==> src/rtl/etapa_fetch.sv <==
// ---------------------------------------------------------------------------
// etapa_fetch -- instruction-fetch stage with IF/ID pipeline register.
//
// The stage fetches one instruction per request from an instruction memory
// with a variable (0..N cycle) acknowledge latency. A hazard unit can stall
// the stage, and a taken branch can flush it and redirect it to a new PC.
//
// Ports
//   clk            in   single clock, rising edge
//   reset_n        in   asynchronous active-low reset
//   proximoPC      in   next PC chosen by the downstream next-PC MUX
//   stall          in   hold PC and IF/ID
//   flush          in   squash wrong-path fetch, redirect to proximoPC
//   imemReq        out  instruction-memory request (high only while fetching)
//   imemAddr       out  fetch address (current PC)
//   imemAck        in   memory returns imemData this cycle
//   imemData       in   fetched instruction word
//   salidaPC       out  current PC register
//   pcMas4         out  salidaPC + 4 (wraps modulo 2^ANCHO)
//   instruccionID  out  IF/ID instruction register
//   pcMas4ID       out  IF/ID PC+4 register
//   validoID       out  IF/ID holds a real instruction (0 = bubble)
// ---------------------------------------------------------------------------
module etapa_fetch #(
    parameter int unsigned      ANCHO    = 32,
    parameter logic [ANCHO-1:0] PC_RESET = '0
) (
    input  logic             clk,
    input  logic             reset_n,
    input  logic [ANCHO-1:0] proximoPC,
    input  logic             stall,
    input  logic             flush,
    output logic             imemReq,
    output logic [ANCHO-1:0] imemAddr,
    input  logic             imemAck,
    input  logic [ANCHO-1:0] imemData,
    output logic [ANCHO-1:0] salidaPC,
    output logic [ANCHO-1:0] pcMas4,
    output logic [ANCHO-1:0] instruccionID,
    output logic [ANCHO-1:0] pcMas4ID,
    output logic             validoID
);

    localparam logic [ANCHO-1:0] CUATRO = ANCHO'(4);

    typedef enum logic [1:0] {
        INICIO   = 2'd0,
        EMITIR   = 2'd1,
        RETENIDO = 2'd2
    } estado_t;

    estado_t          estado_q, estado_d;

    logic [ANCHO-1:0] pc_q, pc_d;
    logic [ANCHO-1:0] instr_id_q, instr_id_d;
    logic [ANCHO-1:0] pc4_id_q, pc4_id_d;
    logic             valido_id_q, valido_id_d;
    logic [ANCHO-1:0] buf_instr_q, buf_instr_d;
    logic             descartar_q, descartar_d;
    logic [ANCHO-1:0] pc_destino_q, pc_destino_d;

    logic [ANCHO-1:0] pc_mas4;

    // Modulo 2^ANCHO by construction: 0xFFFF_FFFC + 4 wraps to 0.
    assign pc_mas4 = pc_q + CUATRO;

    // -----------------------------------------------------------------------
    // FSM: state register
    // -----------------------------------------------------------------------
    always_ff @(posedge clk or negedge reset_n) begin
        if (!reset_n) begin
            estado_q <= INICIO;
        end else begin
            estado_q <= estado_d;
        end
    end

    // -----------------------------------------------------------------------
    // FSM: next-state logic (flush always wins over stall)
    // -----------------------------------------------------------------------
    always_comb begin
        estado_d = estado_q;
        case (estado_q)
            INICIO: begin
                estado_d = EMITIR;
            end
            EMITIR: begin
                // Only a good (not discarded, not flushed) response that meets
                // a stall has to be parked in bufInstr.
                if (imemAck && !flush && !descartar_q && stall) begin
                    estado_d = RETENIDO;
                end
            end
            RETENIDO: begin
                if (flush || !stall) begin
                    estado_d = EMITIR;
                end
            end
            default: begin
                estado_d = INICIO;
            end
        endcase
    end

    // -----------------------------------------------------------------------
    // FSM: outputs. The request is held for the whole EMITIR state, so the
    // address (PC) cannot change while a request is outstanding.
    // -----------------------------------------------------------------------
    always_comb begin
        imemReq = (estado_q == EMITIR);
    end

    // -----------------------------------------------------------------------
    // Datapath next-state: PC, IF/ID, response buffer and flush bookkeeping
    // -----------------------------------------------------------------------
    always_comb begin
        logic             burbuja;
        logic             cargar;
        logic [ANCHO-1:0] dato_carga;

        burbuja      = 1'b0;
        cargar       = 1'b0;
        dato_carga   = imemData;

        pc_d         = pc_q;
        instr_id_d   = instr_id_q;
        pc4_id_d     = pc4_id_q;
        valido_id_d  = valido_id_q;
        buf_instr_d  = buf_instr_q;
        descartar_d  = descartar_q;
        pc_destino_d = pc_destino_q;

        case (estado_q)
            EMITIR: begin
                if (!imemAck) begin
                    if (flush) begin
                        // The request cannot be withdrawn; remember that its
                        // data must be dropped and where to go afterwards.
                        descartar_d  = 1'b1;
                        pc_destino_d = proximoPC;
                        burbuja      = 1'b1;
                    end else if (!stall) begin
                        burbuja = 1'b1;
                    end
                end else if (flush) begin
                    pc_d        = proximoPC;
                    descartar_d = 1'b0;
                    burbuja     = 1'b1;
                end else if (descartar_q) begin
                    pc_d        = pc_destino_q;
                    descartar_d = 1'b0;
                    burbuja     = 1'b1;
                end else if (stall) begin
                    buf_instr_d = imemData;
                end else begin
                    cargar = 1'b1;
                    pc_d   = proximoPC;
                end
            end
            RETENIDO: begin
                if (flush) begin
                    pc_d    = proximoPC;
                    burbuja = 1'b1;
                end else if (!stall) begin
                    cargar     = 1'b1;
                    dato_carga = buf_instr_q;
                    pc_d       = proximoPC;
                end
            end
            default: begin
            end
        endcase

        if (burbuja) begin
            instr_id_d  = '0;
            pc4_id_d    = '0;
            valido_id_d = 1'b0;
        end else if (cargar) begin
            instr_id_d  = dato_carga;
            pc4_id_d    = pc_mas4;
            valido_id_d = 1'b1;
        end
    end

    // -----------------------------------------------------------------------
    // Datapath registers
    // -----------------------------------------------------------------------
    always_ff @(posedge clk or negedge reset_n) begin
        if (!reset_n) begin
            pc_q         <= PC_RESET;
            instr_id_q   <= '0;
            pc4_id_q     <= '0;
            valido_id_q  <= 1'b0;
            buf_instr_q  <= '0;
            descartar_q  <= 1'b0;
            pc_destino_q <= '0;
        end else begin
            pc_q         <= pc_d;
            instr_id_q   <= instr_id_d;
            pc4_id_q     <= pc4_id_d;
            valido_id_q  <= valido_id_d;
            buf_instr_q  <= buf_instr_d;
            descartar_q  <= descartar_d;
            pc_destino_q <= pc_destino_d;
        end
    end

    assign imemAddr      = pc_q;
    assign salidaPC      = pc_q;
    assign pcMas4        = pc_mas4;
    assign instruccionID = instr_id_q;
    assign pcMas4ID      = pc4_id_q;
    assign validoID      = valido_id_q;

endmodule

==> config.mk <==
export PLATFORM = asap7
export DESIGN_NAME = etapa_fetch
export DESIGN_NICKNAME = d
export VERILOG_FILES = /design/src/rtl/etapa_fetch.sv
export SDC_FILE = /design/constraint.sdc
export NUM_CORES = 1
export LEC_CHECK = 0
export BUFFER_PORTS_ARGS = -buffer_cell BUFx2_ASAP7_75t_R
export CAP_MARGIN = 20
export CORE_MARGIN = 1
export CORE_UTILIZATION = 25
export CORNER = BC
export CTS_CLUSTER_SIZE = 10
export DETAILED_ROUTE_END_ITERATION = 10
export PLACE_DENSITY = 0.5
export SYNTH_ARGS = -nofsm -noshare
export SYNTH_HDL_FRONTEND = slang
export SYNTH_SLANG_ARGS = --single-unit
export TNS_END_PERCENT = 30
==> constraint.sdc <==
# times in ps, capacitances in fF
create_clock -name clk -period 280 [get_ports clk]
set_input_delay 28 -clock clk [delete_from_list [all_inputs] [get_ports clk]]
set_output_delay 28 -clock clk [all_outputs]
set_load 5 [all_outputs]
==> results of run 1 <==
==> cell usage in the layout (no fill, tap or decap), drive strengths merged, types with 8 or more instances in the layout <==
cell type	count
BUF	466
DFFASRHQN	164
TIEHI	164
INV	146
AO21	100
NOR2	98
AO22	87
OA21	22
OR3	21
OA211	18
XNOR2	18
AO222	17
OA22	17
OR4	16
AND2	11
AO32	8
==> synthesized netlist by cell type <==
cell type / n
AND2x2: 11
AND3x1: 2
AND5x1: 1
AO21x1: 100
AO222x2: 17
AO22x1: 84
AO22x2: 3
AO32x1: 8
AOI211x1: 2
AOI21x1: 2
BUFx2: 86
BUFx3: 4
BUFx6f: 2
DFFASRHQNx1: 164
INVx1: 136
NAND2x1: 3
NOR2x1: 98
OA211x2: 18
OA21x2: 22
OA22x2: 17
OAI21x1: 7
OR2x2: 3
OR3x1: 19
OR3x2: 2
OR4x1: 16
OR5x1: 2
TIEHIx1: 1
XNOR2x1: 3
XNOR2x2: 15
XOR2x2: 1
==> worst max-delay path, delay by kind of cell, from the launching register on <==
| family | cells | cell delay (ps) |
|---|---|---|
| simple gates | 5 | 141 |
| flops | 1 | 43 |
| buf+inv | 1 | 14 |
==> area by class of cell <==
class / instances / area, sq um / area share, %
Clock buffer: 18 / 5.54 / 3.21
Clock inverter: 14 / 2.25 / 1.30
Inverter: 136 / 5.95 / 3.44
Multi-Input combinational cell: 456 / 49.8 / 28.8
Sequential cell: 164 / 62.2 / 36.0
Tap cell: 164 / 4.78 / 2.77
Tie cell: 164 / 7.17 / 4.15
Timing Repair Buffer: 448 / 35.1 / 20.3
==> cells by family (layout without fill, tap and decap cells) <==
family / Yosys count / in the layout / synth area share (%)
AO/OA/AOI/OAI: 280 / 280 / 26.0
XOR/XNOR: 19 / 19 / 2.48
buffers and inverters: 228 / 616 / 10.3
flip-flops: 164 / 164 / 49.9
other: 1 / 164 / 0.0351
AND/OR/NAND/NOR: 157 / 157 / 11.3
==> per-stage QoR <==
stage / utilization, % / TNS, ps / hold slack (ps) / cells
after floorplan: - / 0 / 11.1 / 1012
after global placement: 30.4 / 0 / 44.0 / 1346
after detailed placement: 30.4 / 0 / 44.2 / 1346
after CTS: 35.0 / -90.5 / 0.0999 / 1560
after global routing: 35.1 / -219 / 0.125 / 1564
final: 35.1 / -56.9 / 2.58 / 1564
==> worst min path at each step <==
| stage | end | slack [ps] | depth (start not counted) |
|---|---|---|---|
| 5_1_grt | buf_instr_q[1]$_DFFE_PN0P_ | 0.1 | 4 |
| 6_report | buf_instr_q[5]$_DFFE_PN0P_ | 3 | 4 |
| 4_1_cts | buf_instr_q[1]$_DFFE_PN0P_ | 0.1 | 4 |
| 2_1_floorplan | buf_instr_q[0]$_DFFE_PN0P_ | 11 | 0 |
| 3_3_place_gp | pc_destino_q[30]$_DFFE_PN0P_ | 44 | 2 |
| 3_5_place_dp | pc_destino_q[1]$_DFFE_PN0P_ | 44 | 2 |
==> power groups by stage <==
| stage | clock network, uW | logic, uW | registers [uW] |
|---|---|---|---|
| 6_report | 1050 | 1240 | 1020 |
| 5_1_grt | 1110 | 1290 | 1030 |
| 3_5_place_dp | 0 | 1080 | 1050 |
| 4_1_cts | 1070 | 1240 | 1020 |
| 2_1_floorplan | 0 | 818 | 1040 |
| 3_3_place_gp | 0 | 1080 | 1050 |
==> routing by layer <==
metal  up-vias  wire length [um]  GRT usage [%]
M1        3774                 -              -
M2        5664              1460           16.9
M3         552              1680           14.0
M4         146               321           3.15
M5           0               139           2.33
M6           0                 0              0
M7           -                 0              0
==> sequential cells by signal (all words and copies together) (netlist names) <==
register       cells
estado_q           2
descartar_q        1
pcMas4ID          32
buf_instr_q       32
instruccionID     32
pc_destino_q      32
validoID           1
imemAddr          32
==> what timing repair did <==
item                                   in CTS  in global routing
endpoints found under the hold margin     151                  5
setup endpoints to repair                  21                 19
resized for setup                          44                  6
setup buffers                              23                  1
hold buffers                              159                  3
pin swaps                                  13                  5
==> impl_metrics.csv, run 1 <==
group,metric,value,unit
routing,ant_nets,0,
status,status,"complete, but fails checks",
global_routing,track_usage,7.39,%
setup_path,rr_startpoint,"estado_q[0]$_DFFE_PN0P_",
routing,wl_per_cell,2.30,um
yosys,ys_seq_elements,164,
pwr,p_total,3310,uW
timing,relSlewSlack,64.8,%
timing,final_max_slew_viol_count,0,
yosys,syn_area,125,sq um
yosys,yosysUniqueCellTypes,30,
timing,skew,5.56,ps
global_routing,grt_max_degree,35,
global_routing,grt_pass1_wl,5300,um
yosys,yosysTopAreaCell,"DFFASRHQNx1",
setup_path,cp_common_cell,"OR3x1",
placed_design,dp_slack,31.5,ps
yosys,synth_warnings,1,
routing,viasPerCell,6.48,
clock_network,clk_path_buf_depth,2,
floorplanning,dieArea,592,sq um
timing,rsz0062_at_grt,"yes",
setup_path,r2r_cells,7,
floorplanning,coreArea,493,sq um
pwr,powerDensity,19100,nW/um^2
setup_path,path_class,"flop to output pin",
timing,finalWorstSetupSlack,-12.2,ps
floorplanning,io_pins,231,
clock_network,clkSlewWorstSetupHoldPaths,12,ps
pwr,switchingPower,1250,uW
yosys,netlist_instances,849,
pwr,vdd_drop_max,5.35,mV
setup_path,endpoint_kind,"output pin",
setup_path,cp_data_arrival_time,264,ps
timing,period_needed,292,ps
pwr,comb_power_share,37.4,%
routing,firstDrtPassIters,3,
layout,fillers,2371,
run,cap_violations,0,
layout,final_nets,1456,
timing,setup_viol,12,
floorplanning,rows,82,
global_routing,grt_pass1_vias,8924,
setup_path,crit_chain,"OR4x1 > OR3x2 > OR3x1 > OR3x1 > AND2x2 > BUFx6f",
setup_path,crit_required,252,ps
clock_network,clk_latency,63,ps
routing,drtIter0Drc,155,
clock_network,cts_buffers,17,
routing,wirelength,3600,um
pwr,clkPwrFrac,31.9,%
routing,route.detailed.drc,0,
routing,vias,10136,
layout,area.growth.synth_to_final,38.7,%
yosys,ys_seq_area_share,49.9,%
setup_path,cp_max_fo,7,
floorplanning,start_util,25.3,%
yosys,yosys-top-cells-area,"DFFASRHQNx1 (50%), AO22x1 (8.8%), AO21x1 (7.0%)",
layout,post-route-cell-area,173,sq um
setup_path,worstSetupEndpoint,"pcMas4[29]",
timing,finalHoldViolations,0,
clock_network,htreeDepth,4,
setup_path,cpPeakStageDelay,43,ps
setup_path,cp-start-kind,"flop",
clock_network,cts_tree,"done",
pwr,swShare,37.9,%
yosys,avgSynthCellArea,0.147,sq um
clock_network,cts_root_buf,"BUFx8",
clock_network,clock_sinks,164,
placed_design,numPortBuffers,230,
setup_path,critical_path.startpoint,"imemAddr[4]$_DFFE_PN0P_",
pwr,p_leak,0.0806,uW
layout,num_antenna_cells,0,
floorplanning,die_w,24.3,um
timing,finalCritPeriodShare,104,%
min_path,hold_class,"input pin to flop",
setup_path,r2r_slack,41,ps
placed_design,gp_congestion,0.556,
setup_path,slowest_stage,"DFFASRHQNx1",
timing,worst_pin_slew,113,ps
min_path,hold_start,"imemData[5]",
floorplanning,die_h,24.3,um
setup_path,reg2reg_to,"buf_instr_q[17]$_DFFE_PN0P_",
global_routing,grt-ovfl-total,0,
placed_design,dp_hpwl,2570,um
pwr,p_int,2050,uW
pwr,pwr-share-seq,30.8,%
placed_design,dpl-instance-area,150,sq um
status,violations,"setup timing",
layout,drive_above_1_share,42.5,%
timing,max_freq,3.42,GHz
yosys,synth_top_area_share,49.9,%
Note: power is estimated with default switching activity, not from simulation.
==> inputs of run 2 (changes only) <==
==> constraint.sdc (replaced) <==
# times in ps, capacitances in fF
create_clock -name clk -period 280 [get_ports clk]
set_input_delay 28 -clock clk [delete_from_list [all_inputs] [get_ports clk]]
set_output_delay 28 -clock clk [all_outputs]
set_load 0.5 [all_outputs]
==> run 2 against run 1 <==
Net effect:
- the flow still finishes with violations (setup timing)
- global-route usage shrank 0.094 points
- design area shrank 1.7%
- critical path depth is the same
- critical path type unchanged
- largest power group is now clock
==> impl_metrics.csv, run 2 (synthesis results as in run 1) <==
group,metric,value,unit
status,status,"complete, but fails checks",
status,violations,"setup timing",
setup_path,crit_chain,"OR4x1 > BUFx3 > OR4x2 > OR3x2 > XNOR2x2 > BUFx3",
clock_network,clkSlewWorstSetupHoldPaths,12,ps
floorplanning,coreArea,493,sq um
routing,ant_nets,0,
routing,firstDrtPassIters,3,
timing,finalHoldViolations,0,
global_routing,track_usage,7.30,%
timing,max_freq,3.51,GHz
clock_network,cts_root_buf,"BUFx8",
pwr,p_int,2060,uW
clock_network,clk_path_buf_depth,2,
pwr,switchingPower,930,uW
routing,viasPerCell,6.44,
pwr,p_total,2990,uW
routing,route.detailed.drc,0,
placed_design,dp.cells,1341,
global_routing,grt_pass1_vias,8914,
layout,final_common_cell,"BUFx2",
pwr,powerDensity,17600,nW/um^2
floorplanning,start_util,25.3,%
timing,rsz0062_at_grt,"yes",
timing,skew,4.63,ps
setup_path,cp_max_fo,6,
setup_path,cp-start-kind,"flop",
routing,wl_per_cell,2.28,um
clock_network,clk_latency,61,ps
floorplanning,rows,82,
floorplanning,die_h,24.3,um
run,cap_violations,0,
timing,setup_viol,6,
pwr,comb_power_share,30.7,%
placed_design,gp_congestion,0.550,
placed_design,numPortBuffers,230,
pwr,clkPwrFrac,35.1,%
pwr,vdd_drop_max,5.77,mV
pwr,swShare,31.1,%
routing,wirelength,3540,um
clock_network,cts_buffers,17,
setup_path,endpoint_kind,"output pin",
setup_path,crit_required,252,ps
clock_network,htreeDepth,4,
min_path,hold_class,"input pin to flop",
routing,m3_length,1680,um
routing,vias,10009,
global_routing,grt_max_degree,65,
routing,wl_m4,341,um
setup_path,path_class,"flop to output pin",
layout,fin_util,34.5,%
floorplanning,io_pins,231,
layout,final_cell_mix,"BUFx2 (385), DFFASRHQNx1 (164), TIEHIx1 (164)",
global_routing,grt_pass1_wl,5220,um
pwr,pwr-share-seq,34.2,%
timing,period_needed,285,ps
clock_network,cts_tree,"done",
routing,wl_m2,1390,um
setup_path,cp_common_cell,"BUFx3",
layout,drive_above_1_share,41.9,%
timing,final_max_slew_viol_count,0,
layout,num_antenna_cells,0,
global_routing,grt-ovfl-total,0,
clock_network,clock_sinks,164,
timing,relSlewSlack,58.2,%
pwr,p_leak,0.0784,uW
placed_design,dp_hpwl,2560,um
routing,top_layer,"M5",
floorplanning,die_w,24.3,um
setup_path,cp_data_arrival_time,257,ps
routing,drtIter0Drc,199,
setup_path,cpPeakStageDelay,43,ps
timing,worst_pin_slew,134,ps
layout,final_cells,1553,
timing,finalWorstSetupSlack,-4.88,ps
layout,final_nets,1446,
placed_design,dp_slack,34.9,ps
layout,area.growth.synth_to_final,36.3,%
floorplanning,dieArea,592,sq um
setup_path,slowest_stage,"DFFASRHQNx1",
timing,finalCritPeriodShare,102,%
-- run 2: cell types whose count changed in the layout (fill, tap and decap cells not counted), sizes merged --
cell | previous run | this run
BUF | 466 | 462
CKINVDC | 4 | 0
INV | 146 | 143
-- run 2: layout make-up --
type / count / area, sq um
Fill cell: 2354 / 323
Tie cell: 164 / 7.17
Clock inverter: 7 / 0.539
Sequential cell: 164 / 62.2
Tap cell: 164 / 4.78
Multi-Input combinational cell: 456 / 49.7
Inverter: 136 / 5.95
Timing Repair Buffer: 438 / 33.1
Clock buffer: 24 / 6.40
-- run 2: repair_timing --
item                                   in CTS  in global routing
pin swaps                                  12                  9
setup endpoints to repair                  17                 15
resized for setup                           8                  2
endpoints found under the hold margin     149                 15
hold buffers                              152                  9
setup buffers                              12                  8
-- run 2: metrics by stage --
| stage | cell area [sq um] | TNS [ps] | hold slack [ps] |
|---|---|---|---|
| 2_1_floorplan | 132 | 0 | 11.1 |
| 3_3_place_gp | 149 | 0 | 43.2 |
| 3_5_place_dp | 149 | 0 | 41.7 |
| 4_1_cts | 168 | -95.6 | 0.758 |
| 5_1_grt | 170 | -104 | 0.00355 |
| 6_report | 170 | -8.75 | 2.68 |
-- run 2: power by group through the flow --
| stage | clock, uW | sequential, uW | combinational (uW) |
|---|---|---|---|
| 2_1_floorplan | 0 | 1030 | 560 |
| 3_3_place_gp | 0 | 1040 | 816 |
| 3_5_place_dp | 0 | 1050 | 817 |
| 4_1_cts | 1070 | 1030 | 914 |
| 5_1_grt | 1100 | 1030 | 973 |
| 6_report | 1050 | 1020 | 920 |
-- run 2: final timing paths --
check                                                      to  depth (start not counted)               startpoint  slack [ps]
worst min register to register        pcMas4ID[7]$_DFFE_PN0P_                          2  pcMas4ID[7]$_DFFE_PN0P_          47
worst max register to register       pcMas4ID[29]$_DFFE_PN0P_                          6  estado_q[0]$_DFFE_PN0P_          40
worst max-delay path                               pcMas4[31]                          6  imemAddr[2]$_DFFE_PN0P_          -5
min in group asynchronous       instruccionID[13]$_DFFE_PN0P_                          4                  reset_n           6
worst min-delay path              buf_instr_q[10]$_DFFE_PN0P_                          4             imemData[10]           3
max in group asynchronous             imemAddr[1]$_DFFE_PN0P_                          4                  reset_n         210
-- run 2: critical path, delay by kind of cell, from the launching register on --
family	cells	cell delay, ps
AND/OR/NAND/NOR	3	100
flip-flops	1	43
buffers and inverters	2	27
XOR/XNOR	1	23
-- run 2: routing by layer --
metal	global-route usage, %	up-vias
M1	-	3753
M7	0	-
M2	16.5	5530
M3	14.1	585
M6	0	0
M4	2.85	141
M5	2.46	0
==> inputs of run 3 (changes only) <==
==> constraint.sdc (replaced) <==
# times in ps, capacitances in fF
create_clock -name clk -period 370 [get_ports clk]
set_input_delay 37 -clock clk [delete_from_list [all_inputs] [get_ports clk]]
set_output_delay 37 -clock clk [all_outputs]
set_load 0.5 [all_outputs]
==> run 3 against run 2 <==
Net effect:
- the flow now finishes without violations
- clock-buffer cell count down 3
- clock skew up 2.0 ps
- combinational power down 32%
- clock power down 26%
- die area unchanged
- non-clock buffer count down 75
- total power down 27%
- setup slack better by 30 ps
- first-iteration DRC count down 5.0%
- core utilization down 1.3 points
- sequential power down 23%
- global-route usage down 0.13 points
==> impl_metrics.csv, run 3 (synthesis results as in run 1) <==
group,metric,value,unit
routing,firstDrtPassIters,3,
setup_path,endpoint_kind,"output pin",
timing,worst_pin_slew,210,ps
setup_path,cp_max_fo,15,
layout,area.growth.synth_to_final,31.3,%
placed_design,numPortBuffers,230,
status,status,"completed",
routing,ant_nets,0,
clock_network,clk_latency,63,ps
run,cap_violations,0,
global_routing,grt_max_degree,65,
timing,rsz0062_at_grt,"no",
timing,relSlewSlack,34.3,%
floorplanning,io_pins,231,
setup_path,cp-start-kind,"flop",
layout,final_nets,1371,
clock_network,clkSlewWorstSetupHoldPaths,11,ps
global_routing,track_usage,7.17,%
placed_design,gp_congestion,0.555,
routing,drtIter0Drc,189,
placed_design,dp_hpwl,2510,um
timing,max_freq,2.90,GHz
timing,tns,0,ps
setup_path,cp_data_arrival_time,308,ps
pwr,vdd_drop_max,3.77,mV
clock_network,ctsHoldBuffers,109,
placed_design,dp.cells,1330,
clock_network,cts_tree,"done",
clock_network,cts_root_buf,"BUFx8",
routing,route.detailed.drc,0,
routing,wirelength,3460,um
pwr,p_leak,0.0730,uW
pwr,powerDensity,13400,nW/um^2
floorplanning,coreArea,493,sq um
clock_network,clock_sinks,164,
floorplanning,die_w,24.3,um
layout,num_antenna_cells,0,
layout,drive_above_1_share,38.4,%
timing,setup_viol,0,
placed_design,dpl-instance-area,148,sq um
timing,finalCritPeriodShare,93.3,%
layout,final_common_cell,"BUFx2",
clock_network,clk_path_buf_depth,2,
layout,final_cell_mix,"BUFx2 (347), DFFASRHQNx1 (164), TIEHIx1 (164)",
layout,post-route-cell-area,164,sq um
floorplanning,dieArea,592,sq um
routing,wl_per_cell,2.34,um
layout,final_cells,1478,
clock_network,htreeDepth,4,
clock_network,ctsResizeCount,0,
timing,skew,6.61,ps
routing,viasPerCell,6.52,
floorplanning,start_util,25.3,%
clock_network,cts_setup_buffers,0,
min_path,hold_class,"input pin to asynchronous set/reset pin",
global_routing,grt_pass1_wl,5150,um
timing,holdWs,3.30,ps
floorplanning,die_h,24.3,um
setup_path,crit_required,333,ps
timing,final_max_slew_viol_count,0,
timing,period_needed,345,ps
floorplanning,rows,82,
clock_network,cts_buffers,17,
routing,vias,9639,
global_routing,grt_pass1_vias,8697,
setup_path,path_class,"flop to output pin",
global_routing,grt-ovfl-total,0,
timing,finalHoldViolations,0,
-- run 3: changes by cell type in the layout (fill, tap and decap cells not counted), sizes merged --
cell	before	now
BUF	462	384
INV	143	146
-- run 3: final cells by class --
cell class | count | area [sq um]
Clock buffer | 21 | 5.90
Clock inverter | 10 | 0.889
Fill cell | 2339 | 329
Inverter | 136 | 5.95
Multi-Input combinational cell | 456 | 49.7
Sequential cell | 164 | 62.2
Tap cell | 164 | 4.78
Tie cell | 164 | 7.17
Timing Repair Buffer | 363 | 27.0
-- run 3: report_power, final --
group / leakage, uW / internal [uW] / switching, uW
registers: 0.0181 / 678 / 106
logic: 0.0483 / 340 / 289
clock network: 0.00654 / 470 / 307
total: 0.0730 / 1490 / 702
-- run 3: final timing paths --
check | startpoint | end | slack (ps) | cells after the start
setup / recovery | imemAddr[2]$_DFFE_PN0P_ | pcMas4[29] | 25 | 6
hold / removal | reset_n | instruccionID[5]$_DFFE_PN0P_ | 3 | 2
setup reg to reg | estado_q[1]$_DFFE_PN0P_ | pcMas4ID[0]$_DFFE_PN0P_ | 101 | 6
hold reg to reg | pcMas4ID[17]$_DFFE_PN0P_ | pcMas4ID[17]$_DFFE_PN0P_ | 46 | 2
max in group asynchronous | reset_n | buf_instr_q[21]$_DFFE_PN0P_ | 240 | 3
min in group clk | proximoPC[8] | pc_destino_q[8]$_DFFE_PN0P_ | 4 | 3
-- run 3: routing by layer --
layer,vias to the layer above,track usage [%],wire length (um)
M1,3600,-,-
M2,5395,16.7,1440
M3,507,13.3,1590
M4,137,3.00,302
M5,0,2.39,128
M6,0,0,0
M7,-,0,0
-- run 3: critical path, cell delays in order (launching register included) --
cell and delay [ps]:
DFFASRHQNx1 54, OR4x1 46, OR3x2 49, OR3x1 35, OR3x1 24, AND2x2 16, BUFx2 13
-- run 3: per-stage QoR --
stage	power, uW	worst slack, ps	utilization, %
floorplan	1210	143	-
global placement	1400	95.7	30.1
detailed placement	1400	93.4	30.1
CTS	2220	22.7	33.1
global route	2280	13.3	33.2
finish	2190	24.8	33.2
